==> src/rtl/back_ground_animated_if.sv <==
// Pixel-path bus for back_ground_animated: pixel coordinates, frame strobe,
// mode select, rectangle-table write port and the registered colour outputs.
`default_nettype none

interface back_ground_animated_if;
  logic [10:0] pixelX;
  logic [10:0] pixelY;
  logic        startOfFrame;
  logic [1:0]  mode;
  logic        wrEn;
  logic [2:0]  wrIdx;
  logic [2:0]  wrField;
  logic [10:0] wrData;
  logic [7:0]  BG_RGB;
  logic        boardersDrawReq;
  logic [5:0]  curOffset;

  modport master (
    output pixelX, pixelY, startOfFrame, mode, wrEn, wrIdx, wrField, wrData,
    input  BG_RGB, boardersDrawReq, curOffset
  );

  modport slave (
    input  pixelX, pixelY, startOfFrame, mode, wrEn, wrIdx, wrField, wrData,
    output BG_RGB, boardersDrawReq, curOffset
  );
endinterface

`default_nettype wire

==> src/rtl/back_ground_animated.sv <==
// Animated VGA background painter: base fill, scrolling stripes, double-buffered
// rectangles, outer border and a blinking/breathing bracket frame. 1-clk latency.
`default_nettype none

module back_ground_animated #(
  parameter int          X_FRAME       = 639,
  parameter int          Y_FRAME       = 479,
  parameter int          NUM_RECTS     = 4,
  parameter int          BRACKET_MIN   = 10,
  parameter int          BRACKET_MAX   = 40,
  parameter int          BLINK_FRAMES  = 30,
  parameter int          STRIPE_LOG2   = 4,
  parameter logic [7:0]  BASE_COLOR    = 8'h58,
  parameter logic [7:0]  BORDER_COLOR  = 8'hFC,
  parameter logic [7:0]  BRACKET_COLOR = 8'hFF,
  parameter logic [7:0]  STRIPE_COLOR  = 8'h4A
) (
  input  logic                   clk,
  input  logic                   resetN,
  back_ground_animated_if.slave  bus
);

  localparam int FC_W = (BLINK_FRAMES > 1) ? $clog2(BLINK_FRAMES) : 1;
  localparam int SC_W = STRIPE_LOG2 + 1;

  typedef enum logic [0:0] {DIR_DOWN = 1'b0, DIR_UP = 1'b1} dir_t;

  logic [1:0]      active_mode;
  logic [FC_W-1:0] frame_cnt;
  logic            blink_on;
  logic [SC_W-1:0] scroll;
  logic [5:0]      cur_offset;
  dir_t            dir;

  logic [10:0] sh_x0 [NUM_RECTS];
  logic [10:0] sh_y0 [NUM_RECTS];
  logic [10:0] sh_x1 [NUM_RECTS];
  logic [10:0] sh_y1 [NUM_RECTS];
  logic [7:0]  sh_col [NUM_RECTS];
  logic        sh_en [NUM_RECTS];
  logic [10:0] act_x0 [NUM_RECTS];
  logic [10:0] act_y0 [NUM_RECTS];
  logic [10:0] act_x1 [NUM_RECTS];
  logic [10:0] act_y1 [NUM_RECTS];
  logic [7:0]  act_col [NUM_RECTS];
  logic        act_en [NUM_RECTS];

  logic [7:0] bg_rgb;
  logic       draw_req;

  // Animation state only advances on the frame strobe so a frame never tears.
  always_ff @(posedge clk or negedge resetN) begin
    if (!resetN) begin
      active_mode <= 2'd0;
      frame_cnt   <= '0;
      blink_on    <= 1'b1;
      scroll      <= '0;
      cur_offset  <= 6'(BRACKET_MAX);
      dir         <= DIR_DOWN;
    end else if (bus.startOfFrame) begin
      active_mode <= bus.mode;
      scroll      <= scroll + 1'b1;
      if (frame_cnt == FC_W'(BLINK_FRAMES - 1)) begin
        frame_cnt <= '0;
        blink_on  <= ~blink_on;
      end else begin
        frame_cnt <= frame_cnt + 1'b1;
      end
      if (bus.mode == 2'd3) begin
        if (dir == DIR_DOWN) begin
          if (cur_offset == 6'(BRACKET_MIN)) begin
            cur_offset <= cur_offset + 1'b1;
            dir        <= DIR_UP;
          end else begin
            cur_offset <= cur_offset - 1'b1;
          end
        end else begin
          if (cur_offset == 6'(BRACKET_MAX)) begin
            cur_offset <= cur_offset - 1'b1;
            dir        <= DIR_DOWN;
          end else begin
            cur_offset <= cur_offset + 1'b1;
          end
        end
      end else begin
        cur_offset <= 6'(BRACKET_MAX);
        dir        <= DIR_DOWN;
      end
    end
  end

  // Active table takes the pre-write shadow contents on the frame strobe.
  always_ff @(posedge clk or negedge resetN) begin
    if (!resetN) begin
      for (int i = 0; i < NUM_RECTS; i++) begin
        sh_x0[i] <= '0; sh_y0[i] <= '0; sh_x1[i] <= '0; sh_y1[i] <= '0;
        sh_col[i] <= '0; sh_en[i] <= 1'b0;
        act_x0[i] <= '0; act_y0[i] <= '0; act_x1[i] <= '0; act_y1[i] <= '0;
        act_col[i] <= '0; act_en[i] <= 1'b0;
      end
    end else begin
      for (int i = 0; i < NUM_RECTS; i++) begin
        if (bus.startOfFrame) begin
          act_x0[i]  <= sh_x0[i];
          act_y0[i]  <= sh_y0[i];
          act_x1[i]  <= sh_x1[i];
          act_y1[i]  <= sh_y1[i];
          act_col[i] <= sh_col[i];
          act_en[i]  <= sh_en[i];
        end
        if (bus.wrEn && bus.wrIdx == 3'(i)) begin
          case (bus.wrField)
            3'd0: sh_x0[i]  <= bus.wrData;
            3'd1: sh_y0[i]  <= bus.wrData;
            3'd2: sh_x1[i]  <= bus.wrData;
            3'd3: sh_y1[i]  <= bus.wrData;
            3'd4: sh_col[i] <= bus.wrData[7:0];
            3'd5: sh_en[i]  <= bus.wrData[0];
            default: ;
          endcase
        end
      end
    end
  end

  logic        visible;
  logic [11:0] stripe_sum;
  logic [10:0] off_ext;
  logic        bracket_hit;
  logic        bracket_show;
  logic [7:0]  color_next;
  logic        req_next;

  assign visible      = (bus.pixelX <= 11'(X_FRAME)) && (bus.pixelY <= 11'(Y_FRAME));
  assign stripe_sum   = {1'b0, bus.pixelX} + 12'(scroll);
  assign off_ext      = {5'd0, cur_offset};
  assign bracket_hit  = (bus.pixelX == off_ext) || (bus.pixelY == off_ext) ||
                        (bus.pixelX == 11'(X_FRAME) - off_ext) ||
                        (bus.pixelY == 11'(Y_FRAME) - off_ext);
  assign bracket_show = !(active_mode == 2'd1 && !blink_on);

  always_comb begin
    color_next = BASE_COLOR;
    req_next   = 1'b0;
    if (visible) begin
      if (active_mode == 2'd2 && stripe_sum[STRIPE_LOG2])
        color_next = STRIPE_COLOR;
      for (int i = 0; i < NUM_RECTS; i++) begin
        if (act_en[i] &&
            bus.pixelX >= act_x0[i] && bus.pixelX <= act_x1[i] &&
            bus.pixelY >= act_y0[i] && bus.pixelY <= act_y1[i])
          color_next = act_col[i];
      end
      if (bus.pixelX == 11'd0 || bus.pixelY == 11'd0 ||
          bus.pixelX == 11'(X_FRAME) || bus.pixelY == 11'(Y_FRAME))
        color_next = BORDER_COLOR;
      if (bracket_hit && bracket_show) begin
        color_next = BRACKET_COLOR;
        req_next   = 1'b1;
      end
    end
  end

  always_ff @(posedge clk or negedge resetN) begin
    if (!resetN) begin
      bg_rgb   <= 8'hFF;
      draw_req <= 1'b0;
    end else begin
      bg_rgb   <= color_next;
      draw_req <= req_next;
    end
  end

  assign bus.BG_RGB          = bg_rgb;
  assign bus.boardersDrawReq = draw_req;
  assign bus.curOffset       = cur_offset;

endmodule

`default_nettype wire

==> src/flat_wrapper.sv <==
// flat-port wrapper written by rule: the top's interface ports become plain ports
module back_ground_animated_flat 
#(
  parameter int          X_FRAME       = 639,
  parameter int          Y_FRAME       = 479,
  parameter int          NUM_RECTS     = 4,
  parameter int          BRACKET_MIN   = 10,
  parameter int          BRACKET_MAX   = 40,
  parameter int          BLINK_FRAMES  = 30,
  parameter int          STRIPE_LOG2   = 4,
  parameter logic [7:0]  BASE_COLOR    = 8'h58,
  parameter logic [7:0]  BORDER_COLOR  = 8'hFC,
  parameter logic [7:0]  BRACKET_COLOR = 8'hFF,
  parameter logic [7:0]  STRIPE_COLOR  = 8'h4A
)
  (clk, resetN, bus_pixelX, bus_pixelY, bus_startOfFrame, bus_mode, bus_wrEn, bus_wrIdx, bus_wrField, bus_wrData, bus_BG_RGB, bus_boardersDrawReq, bus_curOffset);
  back_ground_animated_if bus_i ();
  input  logic clk;
  input  logic resetN;
  input wire logic [$bits(bus_i.pixelX)-1:0] bus_pixelX;
  input wire logic [$bits(bus_i.pixelY)-1:0] bus_pixelY;
  input wire logic [$bits(bus_i.startOfFrame)-1:0] bus_startOfFrame;
  input wire logic [$bits(bus_i.mode)-1:0] bus_mode;
  input wire logic [$bits(bus_i.wrEn)-1:0] bus_wrEn;
  input wire logic [$bits(bus_i.wrIdx)-1:0] bus_wrIdx;
  input wire logic [$bits(bus_i.wrField)-1:0] bus_wrField;
  input wire logic [$bits(bus_i.wrData)-1:0] bus_wrData;
  output wire logic [$bits(bus_i.BG_RGB)-1:0] bus_BG_RGB;
  output wire logic [$bits(bus_i.boardersDrawReq)-1:0] bus_boardersDrawReq;
  output wire logic [$bits(bus_i.curOffset)-1:0] bus_curOffset;
  assign bus_i.pixelX = bus_pixelX;
  assign bus_i.pixelY = bus_pixelY;
  assign bus_i.startOfFrame = bus_startOfFrame;
  assign bus_i.mode = bus_mode;
  assign bus_i.wrEn = bus_wrEn;
  assign bus_i.wrIdx = bus_wrIdx;
  assign bus_i.wrField = bus_wrField;
  assign bus_i.wrData = bus_wrData;
  assign bus_BG_RGB = bus_i.BG_RGB;
  assign bus_boardersDrawReq = bus_i.boardersDrawReq;
  assign bus_curOffset = bus_i.curOffset;
  back_ground_animated #(.X_FRAME(X_FRAME), .Y_FRAME(Y_FRAME), .NUM_RECTS(NUM_RECTS), .BRACKET_MIN(BRACKET_MIN), .BRACKET_MAX(BRACKET_MAX), .BLINK_FRAMES(BLINK_FRAMES), .STRIPE_LOG2(STRIPE_LOG2), .BASE_COLOR(BASE_COLOR), .BORDER_COLOR(BORDER_COLOR), .BRACKET_COLOR(BRACKET_COLOR), .STRIPE_COLOR(STRIPE_COLOR)) u_core (.clk(clk), .resetN(resetN), .bus(bus_i));
endmodule
==> config.mk <==
export PLATFORM = ihp-sg13g2
export DESIGN_NAME = back_ground_animated_flat
export DESIGN_NICKNAME = d
export VERILOG_FILES = /design/src/rtl/back_ground_animated_if.sv /design/src/rtl/back_ground_animated.sv /design/src/flat_wrapper.sv
export SDC_FILE = /design/constraint.sdc
export NUM_CORES = 1
export LEC_CHECK = 0
export BUFFER_PORTS_ARGS = -buffer_cell sg13g2_buf_2
export CAP_MARGIN = 20
export CORE_ASPECT_RATIO = 1.5
export CORE_MARGIN = 20
export CORE_UTILIZATION = 35
export DETAILED_ROUTE_END_ITERATION = 16
export GPL_TIMING_DRIVEN = 0
export PLACE_DENSITY = 0.52
export SLEW_MARGIN = 20
export SYNTH_ARGS = -nofsm -noshare
export SYNTH_HDL_FRONTEND = slang
export SYNTH_SLANG_ARGS = --single-unit
==> constraint.sdc <==
create_clock -name clk -period 2.9 [get_ports clk]
set_clock_uncertainty 0.1 [all_clocks]
set_input_delay 0.87 -clock clk [delete_from_list [all_inputs] [get_ports clk]]
set_output_delay 0.87 -clock clk [all_outputs]
set_load 0.005 [all_outputs]
==> out/qor.csv, run 1 <==
stage,metric,value,unit
finish,fillcell total,6728,
synthesis,syn_nets,2035,
place,post-DP HPWL,84700,µm
synthesis,mapped cell area,0.0403,mm²
routing,1st-iter DRT viols,1390,
routing,Routed WL,108000,µm
grt,initial antenna violation count,5,
grt,first-pass GRT wire length,151000,µm
timing,fin crit period,2860,ps
timing,max-fanout violation count,1,
grt,vias in the first global route,16800,
finish,Nets,2325,
clock_network,worst-case clock buffer depth,3,
routing,antenna-violating nets left,0,
worst_setup_path,Crit Path Max Fanout,8,
pwr,Worst VDD drop,6.41,mV
place,placed inst area,0.0419,mm²
synthesis,post-synth cell types,42,
routing,first drt pass iteration count,6,
routing,Via Count,16900,
synthesis,top cell type by total area after synthesis,dfrbpq_1,
die,core footprint,0.114,mm²
pwr,P_leak,4580,nW
routing,vias per inst,7.38,
grt,GRT Resource Usage Total,9.62,%
worst_setup_path,Critical path origin,bus_pixelX[9],
worst_setup_path,reg2reg start,u_core.bus.curOffset[3],
timing,endpoints failing setup,0,
clock_network,CTS buffer count,74,
die,chip height,456,µm
die,initial cell density of the core,35.4,%
finish,area occupied by multi-input gates,0.0155,mm²
clock_network,clock transition at the registers of the reported paths,20,ps
place,# port buffers,22,
worst_setup_path,Critical Path RT,2910,ps
clock_network,CTS sink cnt,453,
status,violated checks,max-fanout violations,
timing,Tcrit/Tclk final,98.6,%
die,DIE WIDTH,317,µm
worst_hold_path,min-delay src,u_core.sh_x1[35],
worst_hold_path,min-delay worst type,reg2reg,
status,status,"complete, but fails checks",
timing,"Hold Vio Cnt, Final",0,
synthesis,cell with the most instances after synthesis,dfrbpq_1,
job,max cap viols,0,
clock_network,CTS Root Cell,buf_16,
clock_network,cts hold-fix bufs,0,
timing,Worst Tran Pin Value,536,ps
clock_network,worst-skew pair later-pin latency,320,ps
timing,fin. max-slew vios,0,
worst_setup_path,Critical Path Start Type,input port,
finish,cell area after layout,0.0458,mm²
timing,fmax,350,MHz
routing,Routed WL per cell,47.2,µm
finish,FF+latch area,0.0222,mm²
timing,RSZ-0062 raised after global routing,no,
die,die footprint,0.144,mm²
synthesis,synthesized netlist cell count,1990,
pwr,power consumption,17.9,mW
pwr,PwrDens,391,mW/mm²
die,IO Pins,60,
worst_setup_path,Worst Setup End Kind,register,
synthesis,synth top area cells,"dfrbpq_1 (55%), mux2_1 (16%), o21ai_1 (3.7%)",
clock_network,htree depth,4,
synthesis,Yosys reg bits,453,
place,GP Congestion,0.485,
synthesis,Synth warnings,1,
finish,Syn-to-layout area delta,13.7,%
synthesis,predominant post-synthesis flop cell,dfrbpq_1,
synthesis,sequential area share after synthesis,55.0,%
grt,GR Overflow Total,0,
timing,Rel. slew slack,78.6,%
finish,ratio of cells with drive above 1 in the final layout,10.7,%
grt,pin count of the biggest net entering global routing,17,
synthesis,Synth top cells by count,"dfrbpq_1 (453), mux2_1 (360), o21ai_1 (164)",
synthesis,syn_area_per_cell,20.3,µm²
die,row count,109,
worst_setup_path,CP Class,in2reg,
worst_setup_path,critical path arrival,2870,ps
routing,DRC errors left,0,
synthesis,area share of the largest cell type after synthesis,55.0,%
clock_network,TritonCTS clock tree,done,
die,Tapcells,0,
[area by class of cell]
| class | instances | share of cell area, % |
|---|---|---|
| antenna | 1 | 0.0119 |
| buffer | 164 | 4.45 |
| clock buffer | 82 | 8.07 |
| inverter | 105 | 1.40 |
| multi-input combinational | 1267 | 33.8 |
| sequential | 453 | 48.4 |
| timing repair buffer | 215 | 3.84 |
[path summary, 6_finish.rpt]
path	to	slack, ps	depth (start not counted)
worst max-delay path	u_core.bus.BG_RGB[1]	40	17
worst min-delay path	u_core.act_x1[35]	180	2
worst max register to register	u_core.bus.BG_RGB[4]	450	13
worst min register to register	u_core.act_x1[35]	180	2
max in group asynchronous	u_core.act_x1[1]	490	7
min in group asynchronous	u_core.sh_y0[10]	1260	4
[metrics by stage]
| stage | hold WS [ps] | instances | setup WS, ps | setup TNS [ps] | util, % |
|---|---|---|---|---|---|
| 2_1_floorplan | 156 | 1990 | 514 | 0 | - |
| 3_3_place_gp | 176 | 2012 | -4210 | -1731480 | 35.6 |
| 3_5_place_dp | 175 | 2200 | -742 | -7170 | 36.8 |
| 4_1_cts | 175 | 2285 | 3.30 | 0 | 40.1 |
| 5_1_grt | 190 | 2286 | 6.73 | 0 | 40.2 |
| 6_report | 184 | 2287 | 40.5 | 0 | 40.2 |
[layer usage]
layer	routed length [µm]	GRT usage (%)	vias up
Metal4	7340	0.982	8
Metal5	39	0	-
Metal1	-	-	7869
Metal3	42900	13.5	634
Metal2	57800	25.3	8359
[placed cells by master, fill, tap and decap left out, types with 6 or more instances in the layout]
master	n
a21o_1	14
a21oi_1	40
a221oi_1	46
a22oi_1	36
and2_1	14
and3_1	7
and4_1	8
buf_1	264
buf_16	89
buf_2	51
buf_4	29
buf_8	28
dfrbpq_1	453
inv_1	87
inv_2	10
inv_4	7
mux2_1	360
nand2_1	140
nand2b_1	93
nand2b_2	6
nand3_1	50
nand3b_1	15
nand4_1	21
nor2_1	55
nor2b_1	56
nor3_1	27
nor4_1	20
o21ai_1	164
or2_1	8
or3_1	6
xnor2_1	28
xor2_1	26
[timing repair]
action                                  4_1_cts  5_1_grt
cloned                                        0        0
gates resized for setup                      32       30
endpoints found under the hold margin         0        0
setup buffers                                 3        2
pin swaps                                     9       14
endpoints found under the setup margin        8        6
[worst max-delay path, stage by stage]
cell	delay, ps
buf_16	60
buf_4	110
buf_8	100
buf_2	140
nor2b_1	80
nor4_1	70
or2_1	120
a221oi_1	130
nand4_1	190
a221oi_1	130
buf_2	130
and2_1	110
buf_8	90
buf_8	70
buf_4	110
o21ai_1	70
a221oi_1	290
[cell families after synthesis]
kind of cell | after synthesis | share of synthesized area, %
flops | 453 | 55.0
buf+inv | 270 | 6.63
xor+xnor | 54 | 1.94
mux | 360 | 16.2
simple gates | 549 | 12.4
compound gates | 304 | 7.76
[state kept, by name, indices dropped and copies added (netlist names), 2 cells and up]
signal / cells
u_core.act_x0: 44
u_core.act_x1: 44
u_core.act_y0: 44
u_core.act_y1: 44
u_core.sh_x0: 44
u_core.sh_x1: 44
u_core.sh_y0: 44
u_core.sh_y1: 44
u_core.act_col: 32
u_core.sh_col: 32
u_core.bus.BG_RGB: 8
u_core.bus.curOffset: 6
u_core.frame_cnt: 5
u_core.scroll: 5
u_core.act_en: 4
u_core.sh_en: 4
u_core.active_mode: 2
[where the power goes]
part	switching [mW]	internal [mW]
logic	0.931	0.859
registers	0.360	9.66
clock network	2.01	4.08
total	3.30	14.6
No activity file was read; power rests on OpenSTA's default activity.
==> run 2: changes to the inputs <==
- CORE_ASPECT_RATIO: 1.5 -> default
==> out/qor.csv, run 2 (synthesis results as in run 1) <==
stage,metric,value,unit,change
finish,Syn-to-layout area delta,13.6,%,was 13.7%
worst_hold_path,min-delay worst type,reg2reg,,unchanged
routing,Via Count,16400,,"was 16,900"
timing,endpoints failing setup,0,,unchanged
grt,first-pass GRT wire length,148000,µm,"was 151,000 µm"
timing,max-fanout violation count,1,,unchanged
pwr,switching share of power,18.4,%,about the same
finish,"commonest non-fill, non-tap cell in the layout",dfrbpq_1,,unchanged
routing,Routed WL per cell,46.1,µm,was 47.2 µm
routing,DRC errors left,0,,unchanged
timing,Rel. slew slack,75.9,%,was 78.6%
finish,Antenna diodes,0,,was 1
pwr,Worst VDD drop,14.8,mV,was 6.41 mV
clock_network,cts hold-fix bufs,0,,unchanged
timing,fin. max-slew vios,0,,unchanged
timing,"Hold Vio Cnt, Final",0,,unchanged
pwr,Logic pwr share,10.0,%,about the same
die,die footprint,0.144,mm²,about the same
place,# port buffers,22,,unchanged
worst_setup_path,Crit Path Max Fanout,8,,unchanged
clock_network,CTS buffer count,74,,unchanged
finish,ratio of cells with drive above 1 in the final layout,10.0,%,was 10.7%
grt,pin count of the biggest net entering global routing,17,,unchanged
timing,fmax,351,MHz,was 350 MHz
routing,1st-iter DRT viols,930,,"was 1,390"
die,row count,89,,was 109
routing,vias per inst,7.16,,was 7.38
die,Tapcells,0,,unchanged
status,violated checks,max-fanout violations,,unchanged
worst_setup_path,CP Class,in2reg,,unchanged
grt,GR Overflow Total,0,,unchanged
pwr,Clock power frac,34.1,%,was 34.0%
timing,RSZ-0062 raised after global routing,yes,,was no
grt,initial antenna violation count,7,,was 5
pwr,P_leak,4580,nW,about the same
place,placed cells,2199,,"was 2,200"
worst_setup_path,Critical Path Start Type,input port,,unchanged
clock_network,worst-skew pair later-pin latency,340,ps,was 320 ps
worst_setup_path,Worst Setup End Kind,register,,unchanged
die,initial cell density of the core,35.4,%,about the same
worst_setup_path,critical path arrival,2960,ps,was 2870 ps
timing,Final Worst Setup Slack,50.2,ps,was 40.5 ps
job,max cap viols,0,,unchanged
die,core footprint,0.114,mm²,about the same
routing,Routed WL,105000,µm,"was 108,000 µm"
finish,fillcell total,6770,,"was 6,728"
clock_network,CTS Root Cell,buf_16,,unchanged
die,IO Pins,60,,unchanged
finish,FF+latch area,0.0222,mm²,unchanged
die,chip height,379,µm,was 456 µm
finish,Nets,2325,,unchanged
finish,area occupied by multi-input gates,0.0155,mm²,about the same
timing,hold_ws,185,ps,was 184 ps
timing,Tcrit/Tclk final,98.3,%,was 98.6%
status,status,"complete, but fails checks",,unchanged
clock_network,TritonCTS clock tree,done,,unchanged
pwr,internal power,14.6,mW,about the same
die,DIE WIDTH,379,µm,was 317 µm
finish,cell area after layout,0.0458,mm²,about the same
pwr,total net switching power,3.30,mW,about the same
clock_network,clock transition at the registers of the reported paths,20,ps,about the same
routing,first drt pass iteration count,4,,was 6
timing,Worst Tran Pin Value,605,ps,was 536 ps
clock_network,worst-case clock buffer depth,3,,unchanged
place,post-DP HPWL,81800,µm,"was 84,700 µm"
worst_setup_path,Critical Path RT,3010,ps,was 2910 ps
clock_network,CTS sink cnt,453,,unchanged
grt,GRT Resource Usage Total,9.54,%,was 9.62%
grt,vias in the first global route,16800,,about the same
place,GP Congestion,0.486,,was 0.485
pwr,Reg power frac,55.9,%,was 56.0%
timing,fin crit period,2850,ps,was 2860 ps
clock_network,htree depth,4,,unchanged
finish,"commonest non-fill, non-tap cells in the layout","dfrbpq_1 (453), mux2_1 (360), buf_1 (276)",,"was dfrbpq_1 (453), mux2_1 (360), buf_1 (264)"
place,pre-CTS setup slack,-907,ps,was -742 ps
finish,final instance count without filler cells,2286,,"was 2,287"
pwr,PwrDens,391,mW/mm²,about the same
place,placed inst area,0.0419,mm²,about the same
routing,antenna-violating nets left,0,,unchanged
## run 2: changes by cell type in the layout (fill, tap and decap cells not counted), sizes merged
cell       delta
antennanp     -1
## run 2: per-stage QoR
step,utilization (%),setup TNS (ps),power [mW]
after global routing,40.2,-3.92,18.4
after detailed placement,36.7,-6210,11.8
final,40.2,0,17.9
after floorplan,-,0,11.2
after CTS,40.0,-62.2,17.9
after global placement,35.5,-1729010,11.9
## run 2: final timing paths
check,from,slack (ps),cells past startpoint,endpoint
worst max-delay path,bus_pixelY[2],50,11,u_core.bus.BG_RGB[4]
worst min-delay path,u_core.sh_y0[1],180,2,u_core.act_y0[1]
worst max register to register,u_core.act_y1[41],440,11,u_core.bus.BG_RGB[4]
worst min register to register,u_core.sh_y0[1],180,2,u_core.act_y0[1]
max in group asynchronous,resetN,610,6,u_core.frame_cnt[0]
min in group asynchronous,resetN,1070,2,u_core.frame_cnt[4]
## run 2: worst max-delay path: stages
cell and delay (ps):
buf_4 110, inv_2 140, a21o_1 160, nor4_2 140, nor3_2 90, a221oi_1 510
or4_2 280, nor2b_2 70, or4_2 260, a221oi_1 200, or2_1 130
## run 2: routing by layer
layer   track usage [%]  vias up  wire (µm)
Metal1                -     7873          -
Metal2             22.2     7957      51900
Metal3             15.9      527      48400
Metal4            0.547       20       4410
Metal5            0.135        -        515
## run 2: final cells by class
class	count	share of cell area (%)
inverter	105	1.40
sequential	453	48.5
clock buffer	82	8.07
multi-input combinational	1267	33.8
timing repair buffer	216	3.88
buffer	163	4.39
## run 2: what timing repair did
action	CTS	global route
pin swaps	11	17
resized for setup	26	25
endpoints found under the hold margin	0	0
setup buffers	1	6
setup endpoints to repair	8	7
## run 2: power groups by stage
stage | clock network [mW] | logic (mW) | registers [mW]
4_1_cts | 6.11 | 1.77 | 10.0
2_1_floorplan | 0 | 1.22 | 9.95
3_3_place_gp | 0 | 1.63 | 10.2
3_5_place_dp | 0 | 1.76 | 10.1
5_1_grt | 6.35 | 1.95 | 10.1
6_report | 6.10 | 1.79 | 10.0
==> run 3: changes to the inputs <==
- REMOVE_ABC_BUFFERS: default -> 1
==> out/qor.csv, run 3 (synthesis results as in run 1) <==
stage,metric,value,unit,change
grt,initial antenna violation count,0,,was 7
timing,fin crit period,2840,ps,was 2850 ps
grt,Metal2 GRT Util,19.3,%,was 22.2%
worst_setup_path,CP Class,in2reg,,unchanged
worst_setup_path,Critical Path Start Type,input port,,unchanged
routing,Routed WL per cell,41.6,µm,was 46.1 µm
place,post-DP HPWL,69500,µm,"was 81,800 µm"
clock_network,worst-case clock buffer depth,3,,unchanged
timing,endpoints failing setup,0,,unchanged
finish,"commonest non-fill, non-tap cells in the layout","dfrbpq_1 (453), mux2_1 (360), buf_1 (220)",,"was dfrbpq_1 (453), mux2_1 (360), buf_1 (276)"
worst_setup_path,Critical path buffers and inverters,3,,was 2
clock_network,CTS Root Cell,buf_16,,unchanged
finish,Nets,2257,,"was 2,325"
routing,vias per inst,7.03,,was 7.16
die,die footprint,0.144,mm²,unchanged
routing,1st-iter DRT viols,808,,was 930
routing,antenna-violating nets left,0,,unchanged
clock_network,htree depth,4,,unchanged
finish,FF+latch area,0.0222,mm²,unchanged
timing,fin. max-slew vios,0,,unchanged
finish,cell area after layout,0.0447,mm²,was 0.0458 mm²
clock_network,cts hold-fix bufs,0,,unchanged
grt,pin count of the biggest net entering global routing,17,,unchanged
worst_setup_path,CP top delay family,simple AND/OR/NAND/NOR gates,,unchanged
grt,GRT Resource Usage Total,8.28,%,was 9.54%
pwr,P_leak,4640,nW,was 4580 nW
clock_network,worst-skew pair later-pin latency,330,ps,was 340 ps
pwr,Worst VDD drop,14.5,mV,was 14.8 mV
finish,ratio of cells with drive above 1 in the final layout,9.83,%,was 10.0%
die,initial cell density of the core,35.4,%,unchanged
worst_setup_path,slowest CP cell,a221oi_1,,unchanged
pwr,Reg power frac,56.7,%,was 55.9%
pwr,Clock power frac,34.3,%,was 34.1%
worst_setup_path,critical path arrival,2950,ps,was 2960 ps
status,status,"complete, but fails checks",,unchanged
pwr,total net switching power,3.18,mW,was 3.30 mW
pwr,Logic pwr share,9.1,%,was 10.0%
grt,GR Overflow Total,0,,unchanged
place,# port buffers,59,,was 22
routing,Via Count,15600,,"was 16,400"
routing,first drt pass iteration count,5,,was 4
die,IO Pins,60,,unchanged
clock_network,CTS buffer count,74,,unchanged
timing,fmax,352,MHz,was 351 MHz
worst_hold_path,min-delay worst type,reg2reg,,unchanged
die,DIE WIDTH,379,µm,unchanged
place,GP Congestion,0.471,,was 0.486
timing,hold_ws,178,ps,was 185 ps
clock_network,clock transition at the registers of the reported paths,20,ps,about the same
status,violated checks,max-fanout violations,,unchanged
finish,"commonest non-fill, non-tap cell in the layout",dfrbpq_1,,unchanged
die,row count,89,,unchanged
die,chip height,379,µm,unchanged
pwr,internal power,14.5,mW,was 14.6 mW
clock_network,CTS sink cnt,453,,unchanged
finish,Antenna diodes,0,,unchanged
place,placed inst area,0.0406,mm²,was 0.0419 mm²
pwr,switching share of power,18.0,%,was 18.4%
timing,RSZ-0062 raised after global routing,yes,,unchanged
grt,GR Util Metal3,14.2,%,was 15.9%
timing,Final Worst Setup Slack,58.2,ps,was 50.2 ps
job,max cap viols,0,,unchanged
timing,max-fanout violation count,1,,unchanged
routing,WL Metal3,44000,µm,"was 48,400 µm"
die,Tapcells,0,,unchanged
finish,area occupied by multi-input gates,0.0155,mm²,about the same
worst_setup_path,Worst Setup End Kind,register,,unchanged
routing,wire length on Metal4,1740,µm,was 4410 µm
routing,Metal2 wire length,46600,µm,"was 51,900 µm"
die,core footprint,0.114,mm²,unchanged
clock_network,TritonCTS clock tree,done,,unchanged
place,pre-CTS setup slack,-938,ps,was -907 ps
grt,first-pass GRT wire length,133000,µm,"was 148,000 µm"
worst_setup_path,CP dominant cell by count,buf_16,,
finish,fillcell total,6772,,"was 6,770"
grt,grt peak-use layer,Metal2,,unchanged
routing,DRC errors left,0,,unchanged
worst_setup_path,Crit path largest cell delay,450,ps,was 510 ps
routing,Routed WL,92300,µm,"was 105,000 µm"
finish,Syn-to-layout area delta,11.0,%,was 13.6%
worst_setup_path,Crit Path Max Fanout,3,,was 8
timing,"Hold Vio Cnt, Final",0,,unchanged
grt,Metal4 usage in global routing,0.126,%,was 0.547%
timing,Rel. slew slack,70.1,%,was 75.9%
worst_setup_path,crit-path cells,"buf_16, buf_16, buf_16, xor2_1, nor4_2, nand3b_1, and4_1, a221oi_1, or4_2, nor2b_2, or4_2, a221oi_1, or2_1",,"was buf_4, inv_2, a21o_1, nor4_2, nor3_2, a221oi_1, or4_2, nor2b_2, or4_2, a221oi_1, or2_1"
pwr,PwrDens,396,mW/mm²,was 391 mW/mm²
worst_setup_path,Critical Path RT,3010,ps,about the same
timing,Worst Tran Pin Value,751,ps,was 605 ps
timing,Tcrit/Tclk final,98.0,%,was 98.3%
pwr,power consumption,17.7,mW,was 17.9 mW
grt,vias in the first global route,16100,,"was 16,800"
## run 3: worst paths after layout
| kind | endpoint | from | slack, ps | cells past startpoint |
|---|---|---|---|---|
| worst max-delay path | u_core.bus.BG_RGB[4] | bus_pixelY[10] | 60 | 13 |
| worst max register to register | u_core.bus.BG_RGB[4] | u_core.act_y1[42] | 560 | 10 |
| max in group asynchronous | u_core.sh_y0[22] | resetN | 710 | 6 |
| min in group asynchronous | u_core.sh_x0[37] | resetN | 1050 | 3 |
| worst min register to register | u_core.blink_on | u_core.blink_on | 180 | 1 |
| worst min-delay path | u_core.blink_on | u_core.blink_on | 180 | 1 |
## run 3: power by group through the flow
| stage | registers, mW | clock network [mW] | logic, mW |
|---|---|---|---|
| final | 10.0 | 6.08 | 1.61 |
| after detailed placement | 10.1 | 0 | 1.57 |
| after global placement | 10.3 | 0 | 1.54 |
| after CTS | 10.0 | 6.10 | 1.59 |
| after floorplan | 9.99 | 0 | 0.992 |
| after global routing | 10.1 | 6.33 | 1.77 |
## run 3: what timing repair did
| item | 4_1_cts | 5_1_grt |
|---|---|---|
| setup endpoints to repair | 8 | 8 |
| setup buffers | 3 | 8 |
| endpoints found under the hold margin | 0 | 0 |
| gates resized for setup | 34 | 38 |
| pin swaps | 5 | 12 |
## run 3: area by class of cell
type                            count  area share, %
Timing Repair Buffer              311           6.10
Clock buffer                       82           8.27
Multi-Input combinational cell   1267           34.6
Sequential cell                   453           49.6
Inverter                          105           1.43
## run 3: routing by layer
layer	up-vias	share of wire [%]
Metal5	-	0.034
Metal4	4	1.9
Metal3	298	48
Metal2	7569	50
Metal1	7725	-
## run 3: through the flow
stage / setup TNS, ps / cells / utilization [%]
after global placement: -2133400 / 1884 / 34.0
final: 0 / 2218 / 39.2
after detailed placement: -7240 / 2130 / 35.6
after floorplan: 0 / 1825 / -
after CTS: -41.7 / 2210 / 38.9
after global routing: -187 / 2218 / 39.2
## run 3: worst register-to-register path: cells and delay by family (launching register included)
kind	cells	stage delay, ps
and+or+nand+nor	8	1280
AOI/OAI and AO/OA	2	640
DFF	1	200
